`src/rtl/gb_video_out.sv`:
```
`timescale 1ns/1ps
// gb_video_out
// Display back-end for a Game Boy frame buffer. Generates VGA timing from a
// divided pixel tick, reads the frame buffer with integer-scaled and centred
// addressing, maps each 2-bit shade through a writable 4-entry RGB palette
// and shows a border colour outside the scaled window.
//
// Ports:
//   clock        sole clock, all state on the rising edge
//   reset_n      asynchronous active-low reset
//   pal_we       palette write strobe, sampled every clock
//   pal_idx      palette entry to write
//   pal_rgb      {R,G,B} value to write
//   fb_pixel     shade returned by the frame buffer, RD_LATENCY ticks after
//                the address
//   fb_x, fb_y   frame-buffer read column / row (hold outside the window)
//   fb_rd_en     high on ticks whose address lies inside the scaled window
//   vga_hs/vs    syncs, active low
//   vga_r/g/b    pixel colour
//   vga_blank_n  high during active video
//   frame_start  one-clock pulse on the tick at h=0, v=0
module gb_video_out #(
  parameter int SRC_W      = 160,
  parameter int SRC_H      = 144,
  parameter int SCALE      = 3,
  parameter int COLOR_W    = 4,
  parameter int CLK_DIV    = 2,
  parameter int RD_LATENCY = 2,
  parameter int H_ACTIVE   = 640,
  parameter int H_FP       = 16,
  parameter int H_SYNC     = 96,
  parameter int H_BP       = 48,
  parameter int V_ACTIVE   = 480,
  parameter int V_FP       = 10,
  parameter int V_SYNC     = 2,
  parameter int V_BP       = 33,
  parameter logic [3*COLOR_W-1:0] BORDER_RGB = '0
) (
  input  logic                   clock,
  input  logic                   reset_n,
  input  logic                   pal_we,
  input  logic [1:0]             pal_idx,
  input  logic [3*COLOR_W-1:0]   pal_rgb,
  input  logic [1:0]             fb_pixel,
  output logic [7:0]             fb_x,
  output logic [7:0]             fb_y,
  output logic                   fb_rd_en,
  output logic                   vga_hs,
  output logic                   vga_vs,
  output logic [COLOR_W-1:0]     vga_r,
  output logic [COLOR_W-1:0]     vga_g,
  output logic [COLOR_W-1:0]     vga_b,
  output logic                   vga_blank_n,
  output logic                   frame_start
);

  localparam int H_TOTAL = H_ACTIVE + H_FP + H_SYNC + H_BP;
  localparam int V_TOTAL = V_ACTIVE + V_FP + V_SYNC + V_BP;
  localparam int X_OFF   = (H_ACTIVE - SRC_W * SCALE) / 2;
  localparam int Y_OFF   = (V_ACTIVE - SRC_H * SCALE) / 2;
  localparam int HW      = $clog2(H_TOTAL);
  localparam int VW      = $clog2(V_TOTAL);
  localparam int DW      = (CLK_DIV > 1) ? $clog2(CLK_DIV) : 1;
  localparam int SW      = (SCALE > 1) ? $clog2(SCALE) : 1;
  localparam int CRW     = 3 * COLOR_W;

  localparam logic [HW-1:0] H_LAST = HW'(H_TOTAL - 1);
  localparam logic [HW-1:0] H_ACT  = HW'(H_ACTIVE);
  localparam logic [HW-1:0] HS_BEG = HW'(H_ACTIVE + H_FP);
  localparam logic [HW-1:0] HS_END = HW'(H_ACTIVE + H_FP + H_SYNC);
  localparam logic [HW-1:0] X_BEG  = HW'(X_OFF);
  localparam logic [HW-1:0] X_END  = HW'(X_OFF + SRC_W * SCALE);
  // Column counter restarts one tick before the window; with no left margin
  // that is the last tick of the previous line.
  localparam logic [HW-1:0] X_RST  = HW'((X_OFF == 0) ? H_TOTAL - 1 : X_OFF - 1);
  localparam logic [VW-1:0] V_LAST = VW'(V_TOTAL - 1);
  localparam logic [VW-1:0] V_ACT  = VW'(V_ACTIVE);
  localparam logic [VW-1:0] VS_BEG = VW'(V_ACTIVE + V_FP);
  localparam logic [VW-1:0] VS_END = VW'(V_ACTIVE + V_FP + V_SYNC);
  localparam logic [VW-1:0] Y_BEG  = VW'(Y_OFF);
  localparam logic [VW-1:0] Y_END  = VW'(Y_OFF + SRC_H * SCALE);
  localparam logic [DW-1:0] DIV_LAST = DW'(CLK_DIV - 1);
  localparam logic [SW-1:0] S_LAST   = SW'(SCALE - 1);

  if (SRC_W * SCALE > H_ACTIVE || SRC_H * SCALE > V_ACTIVE) begin : g_bad_scale
    $error("gb_video_out: scaled source does not fit the active area");
  end

  // Default shade ramp: channel value (2^COLOR_W-1)*(3-i)/3, same on R,G,B.
  function automatic logic [CRW-1:0] pal_default(input int i);
    int c;
    c = (((1 << COLOR_W) - 1) * (3 - i)) / 3;
    return {3{COLOR_W'(c)}};
  endfunction

  logic [DW-1:0]  div_q;
  logic           tick;
  logic [HW-1:0]  h_q;
  logic [VW-1:0]  v_q;
  logic [SW-1:0]  sx_q, sy_q;
  logic [7:0]     x_cnt, y_cnt;
  logic           in_x, in_y, in_win, active, hs_act, vs_act;
  logic [1:0]     pix_q;
  logic [CRW-1:0] rgb_q, rgb_next;
  logic [CRW-1:0] pal [4];
  // {hs_act, vs_act, active}; stage 0 is the address stage.
  logic [2:0]     sync_dly [RD_LATENCY+2];
  logic           win_dly  [RD_LATENCY+1];

  assign tick   = (div_q == DIV_LAST);
  assign in_x   = (h_q >= X_BEG) && (h_q < X_END);
  assign in_y   = (v_q >= Y_BEG) && (v_q < Y_END);
  assign in_win = in_x && in_y;
  assign active = (h_q < H_ACT) && (v_q < V_ACT);
  assign hs_act = (h_q >= HS_BEG) && (h_q < HS_END);
  assign vs_act = (v_q >= VS_BEG) && (v_q < VS_END);

  always_ff @(posedge clock or negedge reset_n) begin
    if (!reset_n) div_q <= '0;
    else          div_q <= tick ? '0 : div_q + DW'(1);
  end

  always_ff @(posedge clock or negedge reset_n) begin
    if (!reset_n) begin
      h_q      <= '0;
      v_q      <= '0;
      sx_q     <= '0;
      sy_q     <= '0;
      x_cnt    <= '0;
      y_cnt    <= '0;
      fb_x     <= '0;
      fb_y     <= '0;
      fb_rd_en <= 1'b0;
      pix_q    <= '0;
      rgb_q    <= '0;
      for (int i = 0; i < RD_LATENCY + 2; i++) sync_dly[i] <= '0;
      for (int i = 0; i < RD_LATENCY + 1; i++) win_dly[i]  <= 1'b0;
    end else if (tick) begin
      // Raster counters
      if (h_q == H_LAST) begin
        h_q <= '0;
        v_q <= (v_q == V_LAST) ? '0 : v_q + VW'(1);
      end else begin
        h_q <= h_q + HW'(1);
      end

      // Column scaling: fb column advances every SCALE ticks in the window.
      if (h_q == X_RST) begin
        sx_q  <= '0;
        x_cnt <= '0;
      end else if (in_x) begin
        if (sx_q == S_LAST) begin
          sx_q  <= '0;
          x_cnt <= x_cnt + 8'd1;
        end else begin
          sx_q <= sx_q + SW'(1);
        end
      end

      // Row scaling at line end; cleared at the end of the frame so the next
      // frame starts from row 0.
      if (h_q == H_LAST) begin
        if (v_q == V_LAST) begin
          sy_q  <= '0;
          y_cnt <= '0;
        end else if (in_y) begin
          if (sy_q == S_LAST) begin
            sy_q  <= '0;
            y_cnt <= y_cnt + 8'd1;
          end else begin
            sy_q <= sy_q + SW'(1);
          end
        end
      end

      // Address stage: address for the current raster position.
      fb_rd_en <= in_win;
      if (in_win) begin
        fb_x <= x_cnt;
        fb_y <= y_cnt;
      end

      sync_dly[0] <= {hs_act, vs_act, active};
      for (int i = 1; i < RD_LATENCY + 2; i++) sync_dly[i] <= sync_dly[i-1];
      win_dly[0] <= in_win;
      for (int i = 1; i < RD_LATENCY + 1; i++) win_dly[i] <= win_dly[i-1];

      // Shade arrives RD_LATENCY ticks after its address; colour is loaded
      // one tick later together with the last sync stage.
      pix_q <= fb_pixel;
      rgb_q <= rgb_next;
    end
  end

  // Palette writes are not gated by tick; a write on the same edge as a
  // colour load still lets that load see the old entry.
  always_ff @(posedge clock or negedge reset_n) begin
    if (!reset_n) begin
      for (int i = 0; i < 4; i++) pal[i] <= pal_default(i);
    end else if (pal_we) begin
      pal[pal_idx] <= pal_rgb;
    end
  end

  always_comb begin
    rgb_next = '0;
    if (sync_dly[RD_LATENCY][0]) begin
      rgb_next = win_dly[RD_LATENCY] ? pal[pix_q] : BORDER_RGB;
    end
  end

  assign vga_hs      = ~sync_dly[RD_LATENCY+1][2];
  assign vga_vs      = ~sync_dly[RD_LATENCY+1][1];
  assign vga_blank_n =  sync_dly[RD_LATENCY+1][0];
  assign vga_r       = rgb_q[3*COLOR_W-1:2*COLOR_W];
  assign vga_g       = rgb_q[2*COLOR_W-1:COLOR_W];
  assign vga_b       = rgb_q[COLOR_W-1:0];
  // Gated by reset_n so the pulse stays low in reset even when CLK_DIV=1.
  assign frame_start = reset_n && tick && (h_q == '0) && (v_q == '0);

endmodule

```
`config.mk`:
```
export PLATFORM = asap7
export DESIGN_NAME = gb_video_out
export DESIGN_NICKNAME = d
export VERILOG_FILES = /design/src/rtl/gb_video_out.sv
export SDC_FILE = /design/constraint.sdc
export NUM_CORES = 1
export LEC_CHECK = 0
export ABC_AREA = 1
export CAP_MARGIN = 20
export CORE_MARGIN = 0.75
export CORE_UTILIZATION = 45
export CORNER = WC
export CTS_CLUSTER_SIZE = 24
export DETAILED_ROUTE_END_ITERATION = 6
export DONT_BUFFER_PORTS = 1
export SLEW_MARGIN = 40
export SYNTH_ARGS = -nofsm -noshare
export SYNTH_HDL_FRONTEND = slang
export SYNTH_SLANG_ARGS = --single-unit
```
`constraint.sdc`:
```
# times in ps, capacitances in fF
create_clock -name clock -period 630 [get_ports clock]
set_input_delay 31.5 -clock clock [delete_from_list [all_inputs] [get_ports clock]]
set_output_delay 31.5 -clock clock [all_outputs]
set_load 10 [all_outputs]
```
Word-level counts from Yosys, hierarchy flattened:

Cells that the tools add are included.

* register bits after elaboration: 134
* input bits: 19
* output and inout port bits: 33
* logic and storage cells: 96

* $add $sub $neg: 7
* magnitude comparators: 13
* equality and inequality tests: 5
* mux-type cells: 23
* bitwise logic cells: 4
* reductions and logical operators: 22

Operators by type and width (number)
* 12-bit 2-to-1 mux: 5
* 48-bit bitwise mux: 1
* 8-bit 2-to-1 mux: 6
* 10-bit < comparator (second input constant): 3
* 10-bit by 9-bit < comparator with 1-bit output (second input constant): 3
* 12-bit binary-select mux with 2-bit select: 1
* 12-bit demux with 2-bit select: 1
* 10-bit by 1-bit adder with 10-bit output (second input constant): 2
* 10-bit equality test (second input constant): 2
* 10-bit logical NOT: 2
* 10-bit 2-to-1 mux: 2
* 8-bit by 1-bit adder with 8-bit output (second input constant): 2
* 2-bit 2-to-1 mux: 6
* 10-bit by 7-bit equality test with 1-bit output (second input constant): 1
* 10-bit >= comparator (second input constant): 1
* 10-bit by 5-bit >= comparator with 1-bit output (second input constant): 1
* 10-bit by 7-bit >= comparator with 1-bit output (second input constant): 1
* 10-bit by 9-bit >= comparator with 1-bit output (second input constant): 1
* 1-bit logical AND: 10
* 2-bit nonzero test: 4
* 3-bit >= comparator (second input constant): 2
* 2-bit inverter with 3-bit output: 2
* 2-bit AND reduction: 3
* 3-bit AND reduction: 2
* 7 further kinds: 10

Longest topological paths before layout:

Gate-level depths: netlist of run 1.

* word-level depth: 6
* depth in mapped cells: 10
* depth with buffers taken out: 9

Worst setup path before layout of run 1:

OpenSTA, ideal clock, no wires.

* kind: flip-flop to flip-flop
* start: register v_q[4]
* end: register y_cnt[2]
* data arrival time: 383.3 ps
* data required time: 590.8 ps
* slack: 207.5 ps
* cell stages (with the launch flop): 9
* path buffers: 1
* clock period less this slack: 422.5 ps
* path through: DFFASRHQNx1 -> NAND2x1 -> NOR2x1 -> NAND3x1 -> OAI21x1 -> NAND2x2 -> BUFx6f -> OAI21x1 -> OAI21x1

* longest elaborated chain between the ends: 4
* elaborated cells on any way between the ends: 8

Ends and longest elaborated chain
* start: declaration: RTL line 99 `logic [VW-1:0] v_q;`
* start signal: assignment: RTL line 142 `v_q <= (v_q == V_LAST) ? '0 : v_q + VW'(1);`
* 10-bit by 5-bit >= comparator with 1-bit output or 10-bit by 9-bit < comparator with 1-bit output (tied branches): RTL line 112 `assign in_y = (v_q >= Y_BEG) && (v_q < Y_END);`
* 1-bit logical AND: RTL line 112
* 2-bit nonzero test (no source line)
* 4-bit AND reduction (no source line)
* end signal: assignment: RTL line 169 `y_cnt <= y_cnt + 8'd1;`
* end: declaration: RTL line 101 `logic [7:0] x_cnt, y_cnt;`

Several ways; a longest one is shown, not always the timed one.
A chain may end at the register's enable or synchronous reset.

Worst setup path in the final report of run 1:

* start: register div_q
* end: output port frame_start

* longest elaborated chain between the ends: 3

Ends and longest elaborated chain
* start: declaration: RTL line 96 `logic [DW-1:0] div_q;`
* start signal: assignment: RTL line 120 `else div_q <= tick ? '0 : div_q + DW'(1);`
* 1-bit logical AND (3 in a row): RTL line 219 `assign frame_start = reset_n && tick && (h_q == '0) && (v_q == '0);`
* end: declaration: RTL line 54 `output logic frame_start`

No other way between the ends.

==> impl_metrics.toml, run 1 <==
[power_and_ir_drop]
irDropWorstVdd_mv = 1.42
power.density_nw_per_um2 = 3370
p_leak_nw = 1290

[worst_hold_path]
worst_hold_path.num_cells = 4
holdCritStartpoint = "pal_we"
hold_path_class = "primary input to flip-flop"
hold_path_end = "pal[37]"

[clock_tree]
cts_num_sinks = 134
cts.reportedPaths.clkPinSlew_ps = 24
cts.path.max_buffers = 2
clk-insertion-delay-late_ps = 123
tritoncts_clock_tree = "built"
cts_inserted_buffers = 17
cts_root_buffer = "BUFx4"
cts-htree-levels = 4

[global_routing]
grtUsageTotal_pct = 8.78
grt_start_max_net_pins = 73
grt.overflow.total = 0
grt_pass1_vias = 6625
first_pass_grt_wire_length_mm = 3.19

[synth]
yosysUniqueCellTypes = 32
synth_simple_gate_area_share_pct = 22.4
portion_of_the_post_synthesis_area_used_by_sequential_elements_pct = 48.9
compound_cell_area_share_of_the_yosys_netlist_pct = 18.2
synth_top_cell_by_area = "DFFASRHQNx1"
synth_seq_cells = 134
synth_area_per_cell_um2 = 0.146
synth_area_leaders = "DFFASRHQNx1, NOR2x1, NAND2x1"
synthCells = 714
synthAdderAreaFrac_pct = 0
yosysWarnings = 1
largest_family_of_logic_cells_by_synthesized_area = "simple AND/OR/NAND/NOR gates"
xor_and_xnor_area_share_after_synthesis_pct = 2.62
post_synthesis_cell_area_um2 = 104
yosys.area.top_type_share_pct = 48.9

[timing]
final_cycle_share_pct = 90.4
setup_viol = 0
hold_ws_ps = 5.53
clock-skew-final_ps = 7.92
worstMarginPinSlew_ps = 186
timing.slew.headroom_pct = 42.0
max_freq_ghz = 1.76
timing.setup.tns_ps = 0
grt_setup_unrepaired = "no"
final_period_minus_worst_setup_slack_ps = 570
setup_slack_ps = 60.3
final_report_hold_violation_count = 0
maxSlewViolCount = 0

[placed_design]
place.detailed.instances = 928
finalWeightedCongestion = 0.532
dp_slack_ps = 132
port_buffers = 0
dp_hpwl_mm = 1.26

[worst_setup_path]
critical_path_peak_fanout = 25
critical_path.reg2reg.startpoint = "h_q[4]"
critPathKind = "flip-flop to primary output"
required_ps = 599
r2r.worst_path.cells = 9
internal_reg_to_reg_setup_slack_ps = 125
cp_data_arrival_time_ps = 538
setup.worst_path.start = "div_q"
critical_path.endpoint_type = "primary output"
worstSetupStartpointType = "flip-flop"
r2r-end = "fb_x[0]"

[cells_and_area]
layout-drive-gt1-share_pct = 27.1
areaGrowthSynthToFinish_pct = 19.2
layout.area.seq_um2 = 50.8
antenna-diode-count = 0
area_taken_by_multi_input_logic_gates_um2 = 45.0
num-nets-final = 952
utilization_pct = 54.0
finish.cell_count_without_fillers = 1057
layout.filler_cells = 1182

[drt]
detail_route.wirelength.m2_um = 723
drt-total-wl_mm = 1.92
wl_m3_mm = 1.02
vias = 6798
route.detailed.drc = 0
m4_length_um = 134
drt_first_iter_violations = 142
post_drt_wl_per_cell_um = 1.81
top_signal_layer_used = "M5"
drt.antenna.violating_nets = 0
drt-pass1-iter-count = 4
viasPerCell = 6.43

[run_status]
status = "finished clean"

[job]
maxCapViolations = 0

[die]
initial_core_util_pct = 45.3
chipHeight_um = 16.7
die-area_um2 = 279
i_o_pin_count = 52
num_rows = 56
core_area_um2 = 229
die_w_um = 16.7
==> cell usage in the layout, fill, tap and decap left out, drive strengths merged <==
| cell | Yosys | routed |
|---|---|---|
| AND5 | 1 | 1 |
| TIEHI | 1 | 134 |
| DFFASRHQN | 134 | 134 |
| NAND3 | 9 | 9 |
| AOI21 | 17 | 17 |
| CKINVDC | 0 | 1 |
| NOR3 | 4 | 4 |
| AND2 | 17 | 17 |
| OR3 | 19 | 19 |
| BUF | 50 | 140 |
| XOR2 | 14 | 14 |
| OA21 | 58 | 58 |
| NOR2 | 95 | 95 |
| OAI21 | 48 | 48 |
| XNOR2 | 3 | 3 |
| AO21 | 43 | 43 |
| NAND2 | 74 | 74 |
| AND4 | 6 | 6 |
| OR5 | 2 | 2 |
| INV | 86 | 93 |
| AND3 | 19 | 19 |
| AO32 | 14 | 14 |
==> stage by stage <==
stage | total power, mW | cell area [µm²]
6_report | 0.418 | 124
5_1_grt | 0.432 | 124
4_1_cts | 0.418 | 123
3_5_place_dp | 0.201 | 111
3_3_place_gp | 0.200 | 109
2_1_floorplan | 0.198 | 110
==> critical path, stage by stage, from the launching register on <==
cell and delay, ps:
DFFASRHQNx1 110, BUFx2 89, NOR2x1 37, AND4x1 48, AND5x1 122
==> metal layers <==
metal | vias to the layer above | track usage [%]
M6 | 0 | 0
M4 | 52 | 2.55
M5 | 0 | 1.95
M3 | 301 | 19.2
M7 | - | 0
M1 | 2598 | -
M2 | 3847 | 19.0
==> cell usage after synthesis <==
master	n
DFFASRHQNx1	134
NOR2x1	93
INVx1	80
NAND2x1	70
OA21x2	58
OAI21x1	48
AO21x1	42
BUFx2	41
AND3x1	19
OR3x1	19
AOI21x1	17
AND2x2	16
AO32x1	14
XOR2x2	14
NAND3x1	7
AND4x1	6
BUFx6f	5
INVx2	5
NAND2x2	4
NOR3x1	4
XNOR2x2	3
BUFx3	2
NAND3x2	2
NOR2x2	2
OR5x1	2
AND2x4	1
AND5x1	1
AO21x2	1
BUFx12f	1
BUFx4f	1
INVx3	1
TIEHIx1	1
==> state kept, by name, indices dropped and copies added, names as in the netlist <==
signal / count
pal: 48
win_dly: 3
vga_blank_n: 1
sy_q: 2
h_q: 10
y_cnt: 8
rgb_q: 12
fb_y: 8
v_q: 10
x_cnt: 8
sx_q: 2
pix_q: 2
fb_x: 8
div_q: 1
sync_dly: 11
==> cells by family (layout without fill, tap and decap cells) <==
logic type,after synthesis,in the layout
AO/OA/AOI/OAI,180,180
flip-flops,134,134
other,1,134
buffers and inverters,136,234
AND/OR/NAND/NOR,246,246
XOR/XNOR,17,17
==> area by class of cell <==
type,instances,share of cell area (%)
Multi-Input combinational cell,443,36.3
Tap cell,112,2.64
Inverter,86,3.14
Timing Repair Buffer,117,7.91
Sequential cell,134,41.0
Tie cell,134,4.73
Clock inverter,8,0.777
Clock buffer,23,3.53
==> what timing repair did <==
| action | in CTS | in global routing |
|---|---|---|
| hold endpoints to repair | 184 | 7 |
| hold buffers | 92 | 2 |
| setup buffers | 0 | 0 |
==> worst max-delay path by stage <==
stage / end / slack (ps) / depth (start not counted)
floorplan: y_cnt[2] / 207 / 8
global placement: fb_x[1] / 147 / 7
detailed placement: fb_x[1] / 132 / 9
CTS: frame_start / 53 / 4
global route: frame_start / 35 / 4
finish: frame_start / 60 / 4
==> power breakdown <==
group	leakage [nW]	internal, mW	switching [mW]
Combinational	898	0.0315	0.0262
Clock	101	0.117	0.0827
Sequential	286	0.149	0.00990
(Power assumes the default switching activity.)
==> run 2, diff against run 1 <==
--- a/config.mk
+++ b/config.mk
@@ -7,6 +7,7 @@
 export LEC_CHECK = 0
 export ABC_AREA = 1
 export CAP_MARGIN = 20
+export CORE_ASPECT_RATIO = 2
 export CORE_MARGIN = 0.75
 export CORE_UTILIZATION = 45
 export CORNER = WC
==> run 2 against run 1 <==
Against the previous run:
- global-route usage grew 0.23 points
- hold slack got worse by 1.5 ps
- combinational power fell by 7.3%
- maximum frequency fell by 0.40%
- via count down 4.1%
- sequential share of layout area is 0.58 points lower
- register-to-register slack is essentially flat
- sequential power is essentially flat
- clock skew up 2.9 ps
- critical path depth unchanged
- final cell count increased by 2.2%
- final area grew 1.4%
==> impl_metrics.toml, run 2 (synthesis results as in run 1) <==
[drt]
drt.antenna.violating_nets = 0
vias = 6518
drt-pass1-iter-count = 4
drt-total-wl_mm = 1.96
post_drt_wl_per_cell_um = 1.82
drt_first_iter_violations = 170
route.detailed.drc = 0
viasPerCell = 6.04

[cells_and_area]
areaGrowthSynthToFinish_pct = 20.9
utilization_pct = 55.1
num-nets-final = 929
antenna-diode-count = 0
top_registers = "pal (48), rgb_q (12), sync_dly (11)"
layout.filler_cells = 1121
largest-register = "pal"
layout.cells.most_common_list = "DFFASRHQNx1, TIEHIx1, NOR2x1, INVx1, BUFx2"
post-route-cell-area_um2 = 126
layout-drive-gt1-share_pct = 25.3
finish.cell_count_without_fillers = 1080
largest_reg_flops = 48

[die]
chipHeight_um = 23.0
die_w_um = 12.2
i_o_pin_count = 52
initial_core_util_pct = 45.6
core_area_um2 = 228
num_rows = 79
die-area_um2 = 282

[clock_tree]
cts_setup_buffers = 0
cts.path.max_buffers = 2
tritoncts_clock_tree = "built"
clk-insertion-delay-late_ps = 114
cts_inserted_buffers = 17
cts-htree-levels = 4
cts_num_sinks = 134
cts.reportedPaths.clkPinSlew_ps = 18
cts_root_buffer = "BUFx8"

[power_and_ir_drop]
power.density_nw_per_um2 = 3850
power.net_switching_mw = 0.122
irDropWorstVdd_mv = 3.64
switching_share_pct = 25.2
comb_power_share_pct = 11.2
cell_internal_pwr_mw = 0.361
power_frac_clock_pct = 55.7
totalPowerFinal_mw = 0.484
p_leak_nw = 1320
seqPwrFrac_pct = 33.0

[timing]
hold_ws_ps = 4.01
max_freq_ghz = 1.75
clock-skew-final_ps = 10.9
setup_slack_ps = 58.0
final_cycle_share_pct = 90.8
worstMarginPinSlew_ps = 183
setup_viol = 0
final_period_minus_worst_setup_slack_ps = 572
final_report_hold_violation_count = 0
maxSlewViolCount = 0
timing.slew.headroom_pct = 42.9
grt_setup_unrepaired = "no"
timing.setup.tns_ps = 0

[placed_design]
finalWeightedCongestion = 0.584
dp_slack_ps = 132
port_buffers = 0
dp_hpwl_mm = 1.39
placedInstanceArea_um2 = 112
place.detailed.instances = 976

[run_status]
status = "finished clean"

[global_routing]
grtUsageTotal_pct = 9.00
grt_pass1_vias = 6604
grt.overflow.total = 0
first_pass_grt_wire_length_mm = 3.24
grt_start_max_net_pins = 121

[worst_hold_path]
hold_path_class = "primary input to flip-flop"
holdCritStartpoint = "pal_rgb[3]"

[worst_setup_path]
critical_path.endpoint_type = "primary output"
critPathKind = "flip-flop to primary output"
cp_data_arrival_time_ps = 540
critical_path.reg2reg.startpoint = "h_q[4]"
worstSetupStartpointType = "flip-flop"
critical_path_peak_fanout = 31
setup.worst_path.start = "div_q"
required_ps = 599

[job]
maxCapViolations = 0
==> run 2: cell types whose count changed in the layout (fill, tap and decap cells not counted), sizes merged <==
| cell | delta |
|---|---|
| BUF | -20 |
| INV | -2 |
| CKINVDC | -1 |
==> run 2: power by group through the flow <==
stage	logic, mW	clock network (mW)	registers (mW)
after floorplan	0.0366	0	0.161
after global placement	0.0379	0	0.162
after detailed placement	0.0391	0	0.163
after CTS	0.0517	0.273	0.160
after global routing	0.0578	0.280	0.161
final	0.0543	0.270	0.160
==> run 2: worst paths after layout <==
path                                to  slack, ps  depth (start not counted)
max in group asynchronous      pal[35]        460                          6
max reg2reg                    fb_x[2]        126                          9
max                        frame_start         58                          4
min reg2reg                sync_dly[1]         75                          1
min in group asynchronous       v_q[4]         13                          5
min                            pal[39]          4                          4
==> run 2: timing repair <==
item,CTS,global route
hold endpoints to repair,184,27
endpoints found under the setup margin,0,0
hold buffers,64,3
==> run 2: critical path, cell delays in order, from the launching register on <==
cell and delay [ps]:
DFFASRHQNx1 116, BUFx3 81, NOR2x1 41, AND4x1 50, AND5x1 126
==> run 2: metal layers <==
metal	GRT usage [%]	wire length, µm	vias up
M1	-	-	2551
M2	16.3	607	3696
M3	21.7	1190	226
M4	2.47	110	45
M5	2.79	54	0
M6	0	0	0
M7	0	0	-
==> run 2: final cells by class <==
type                    count  area [µm²]  area share, %
clock buffers              26        6.90           5.49
clock inverters             5       0.379          0.302
well taps                 158        4.61           3.67
inverters                  86        3.89           3.10
tie cells                 134        5.86           4.66
multi-input cells         443        45.0           35.8
flip-flops and latches    134        50.8           40.4
repair buffers             94        8.28           6.59
==> run 3, diff against run 2 <==
--- a/config.mk
+++ b/config.mk
@@ -14,6 +14,7 @@
 export CTS_CLUSTER_SIZE = 24
 export DETAILED_ROUTE_END_ITERATION = 6
 export DONT_BUFFER_PORTS = 1
+export PLACE_DENSITY_LB_ADDON = 0.2
 export SLEW_MARGIN = 40
 export SYNTH_ARGS = -nofsm -noshare
 export SYNTH_HDL_FRONTEND = slang
==> run 3 against run 2 <==
Against the previous run:
- maximum frequency grew 11%
- final cell count is essentially flat
- first-iteration DRC count shrank 16%
- flip-flop and latch count is the same
- hold slack gained 1.3 ps
- worst setup slack gained 55 ps
- via count grew 3.7%
- critical path type is now flip-flop to flip-flop
- critical endpoint is now fb_x[1]
- largest cell class unchanged
- largest power group unchanged
- highest routed layer unchanged
==> impl_metrics.toml, run 3 (synthesis results as in run 1) <==
[run_status]
status = "finished clean"

[clock_tree]
cts_root_buffer = "BUFx8"
cts_setup_buffers = 0
cts_inserted_buffers = 17
clk-insertion-delay-late_ps = 114
cts_num_sinks = 134
cts.path.max_buffers = 2
cts-htree-levels = 4
tritoncts_clock_tree = "built"
cts.reportedPaths.clkPinSlew_ps = 18

[cells_and_area]
layout-drive-gt1-share_pct = 25.2
largest_reg_flops = 48
num-nets-final = 927
layout.cells.most_common_list = "DFFASRHQNx1, TIEHIx1, NOR2x1, INVx1, BUFx2"
antenna-diode-count = 0
finish.cell_count_without_fillers = 1079
layout.filler_cells = 1160
top_registers = "pal (48), rgb_q (12), sync_dly (11)"
largest-register = "pal"
areaGrowthSynthToFinish_pct = 20.8
post-route-cell-area_um2 = 126

[worst_setup_path]
r2r-end = "fb_x[1]"
critical_path_peak_fanout = 12
required_ps = 708
r2r.worst_path.cells = 8
internal_reg_to_reg_setup_slack_ps = 113
timing.critical_path.max_delay_family = "simple AND/OR/NAND/NOR gates"
critPathMaxStageDelay_ps = 136
cp_num_buf_inv = 2
critPathKind = "flip-flop to flip-flop"
cp_data_arrival_time_ps = 595
crit_path_cell_trace = "AND2x2 > AO21x2 > NAND2x2 > NOR2x2 > BUFx6f > BUFx6f > NAND2x1 > OA21x2"
critical_path.endpoint_type = "flip-flop"
critical_path.reg2reg.startpoint = "h_q[6]"
setup.worst_path.start = "h_q[6]"
crit_top_cell = "BUFx6f"
critical_path.slowest_cell = "DFFASRHQNx1"
worstSetupStartpointType = "flip-flop"

[global_routing]
grt.overflow.total = 0
first_pass_grt_wire_length_mm = 3.24
grtUsageTotal_pct = 9.02
grt_pass1_vias = 6535
grt_start_max_net_pins = 121

[drt]
drt-pass1-iter-count = 4
drt_first_iter_violations = 143
route.detailed.drc = 0
vias = 6756
m4_length_um = 131
drt.antenna.violating_nets = 0
drt-total-wl_mm = 1.98
viasPerCell = 6.26
detail_route.wirelength.m2_um = 647
post_drt_wl_per_cell_um = 1.84
wl_m3_mm = 1.16

[placed_design]
dp_hpwl_mm = 1.39
port_buffers = 0
dp_slack_ps = 121
place.detailed.instances = 978
placedInstanceArea_um2 = 112
finalWeightedCongestion = 0.536

[power_and_ir_drop]
cell_internal_pwr_mw = 0.359
power.net_switching_mw = 0.125
seqPwrFrac_pct = 32.9
switching_share_pct = 25.8
irDropWorstVdd_mv = 3.56
power_frac_clock_pct = 56.0
power.density_nw_per_um2 = 3870
comb_power_share_pct = 11.1
p_leak_nw = 1310

[die]
die_w_um = 12.2
num_rows = 79
chipHeight_um = 23.0
core_area_um2 = 228
initial_core_util_pct = 45.6
die-area_um2 = 282
i_o_pin_count = 52

[job]
maxCapViolations = 0

[timing]
setup_slack_ps = 113
hold_ws_ps = 5.30
max_freq_ghz = 1.93
final_period_minus_worst_setup_slack_ps = 517
grt_setup_unrepaired = "no"
final_report_hold_violation_count = 0
maxSlewViolCount = 0
clock-skew-final_ps = 10.3
setup_viol = 0
worstMarginPinSlew_ps = 180
timing.slew.headroom_pct = 43.8
timing.setup.tns_ps = 0
final_cycle_share_pct = 82.1

[worst_hold_path]
hold_path_end = "pal[38]"
hold_path_class = "primary input to flip-flop"
holdCritStartpoint = "pal_rgb[2]"
worst_hold_path.num_cells = 4
## run 3: changes by cell type in the layout (fill, tap and decap cells not counted)
cell,before,now
BUFx10,4,7
BUFx12,1,0
BUFx16f,17,16
BUFx24,1,2
BUFx3,10,9
BUFx6f,7,5
BUFx8,5,2
INVx4,1,2
INVx5,0,2
## run 3: worst reg2reg max path, stage by stage, from the launching register on
cell and delay, ps:
DFFASRHQNx1 136, AND2x2 66, AO21x2 52, NAND2x2 32
NOR2x2 46, BUFx6f 53, BUFx6f 40, NAND2x1 21
OA21x2 37
## run 3: metrics by stage
step           util (%)  power [mW]
2_1_floorplan         -       0.198
3_3_place_gp       48.6       0.200
3_5_place_dp       49.2       0.202
4_1_cts            54.6       0.488
5_1_grt            55.1       0.502
6_report           55.1       0.486
## run 3: metal layers
layer	part of all wire [%]	global-route usage, %
M7	0	0
M6	0	0
M5	2.2	2.32
M4	6.6	2.80
M3	58	20.9
M2	33	17.5
## run 3: worst max path at each step
| stage | slack [ps] | end | depth (start not counted) |
|---|---|---|---|
| detailed placement | 121 | fb_x[1] | 8 |
| global placement | 126 | v_q[2] | 6 |
| CTS | 109 | frame_start | 3 |
| floorplan | 207 | y_cnt[2] | 8 |
| global route | 99 | frame_start | 3 |
| finish | 113 | fb_x[1] | 8 |
## run 3: cell type report
class / instances / area, µm² / area share (%)
tie cells: 134 / 5.86 / 4.67
clock buffers: 24 / 6.71 / 5.34
repair buffers: 92 / 8.06 / 6.42
multi-input cells: 443 / 45.0 / 35.8
well taps: 158 / 4.61 / 3.67
flip-flops and latches: 134 / 50.8 / 40.5
inverters: 86 / 3.89 / 3.10
clock inverters: 8 / 0.671 / 0.534
## run 3: timing repair
action	in CTS	in global routing
endpoints found under the setup margin	0	0
hold buffers	64	3
hold endpoints to repair	184	26
## run 3: power groups by stage
| stage | logic, mW | clock network (mW) | registers (mW) |
|---|---|---|---|
| finish | 0.0542 | 0.272 | 0.160 |
| global route | 0.0575 | 0.284 | 0.160 |
| CTS | 0.0521 | 0.275 | 0.160 |
| detailed placement | 0.0394 | 0 | 0.162 |
| global placement | 0.0378 | 0 | 0.162 |
| floorplan | 0.0366 | 0 | 0.161 |
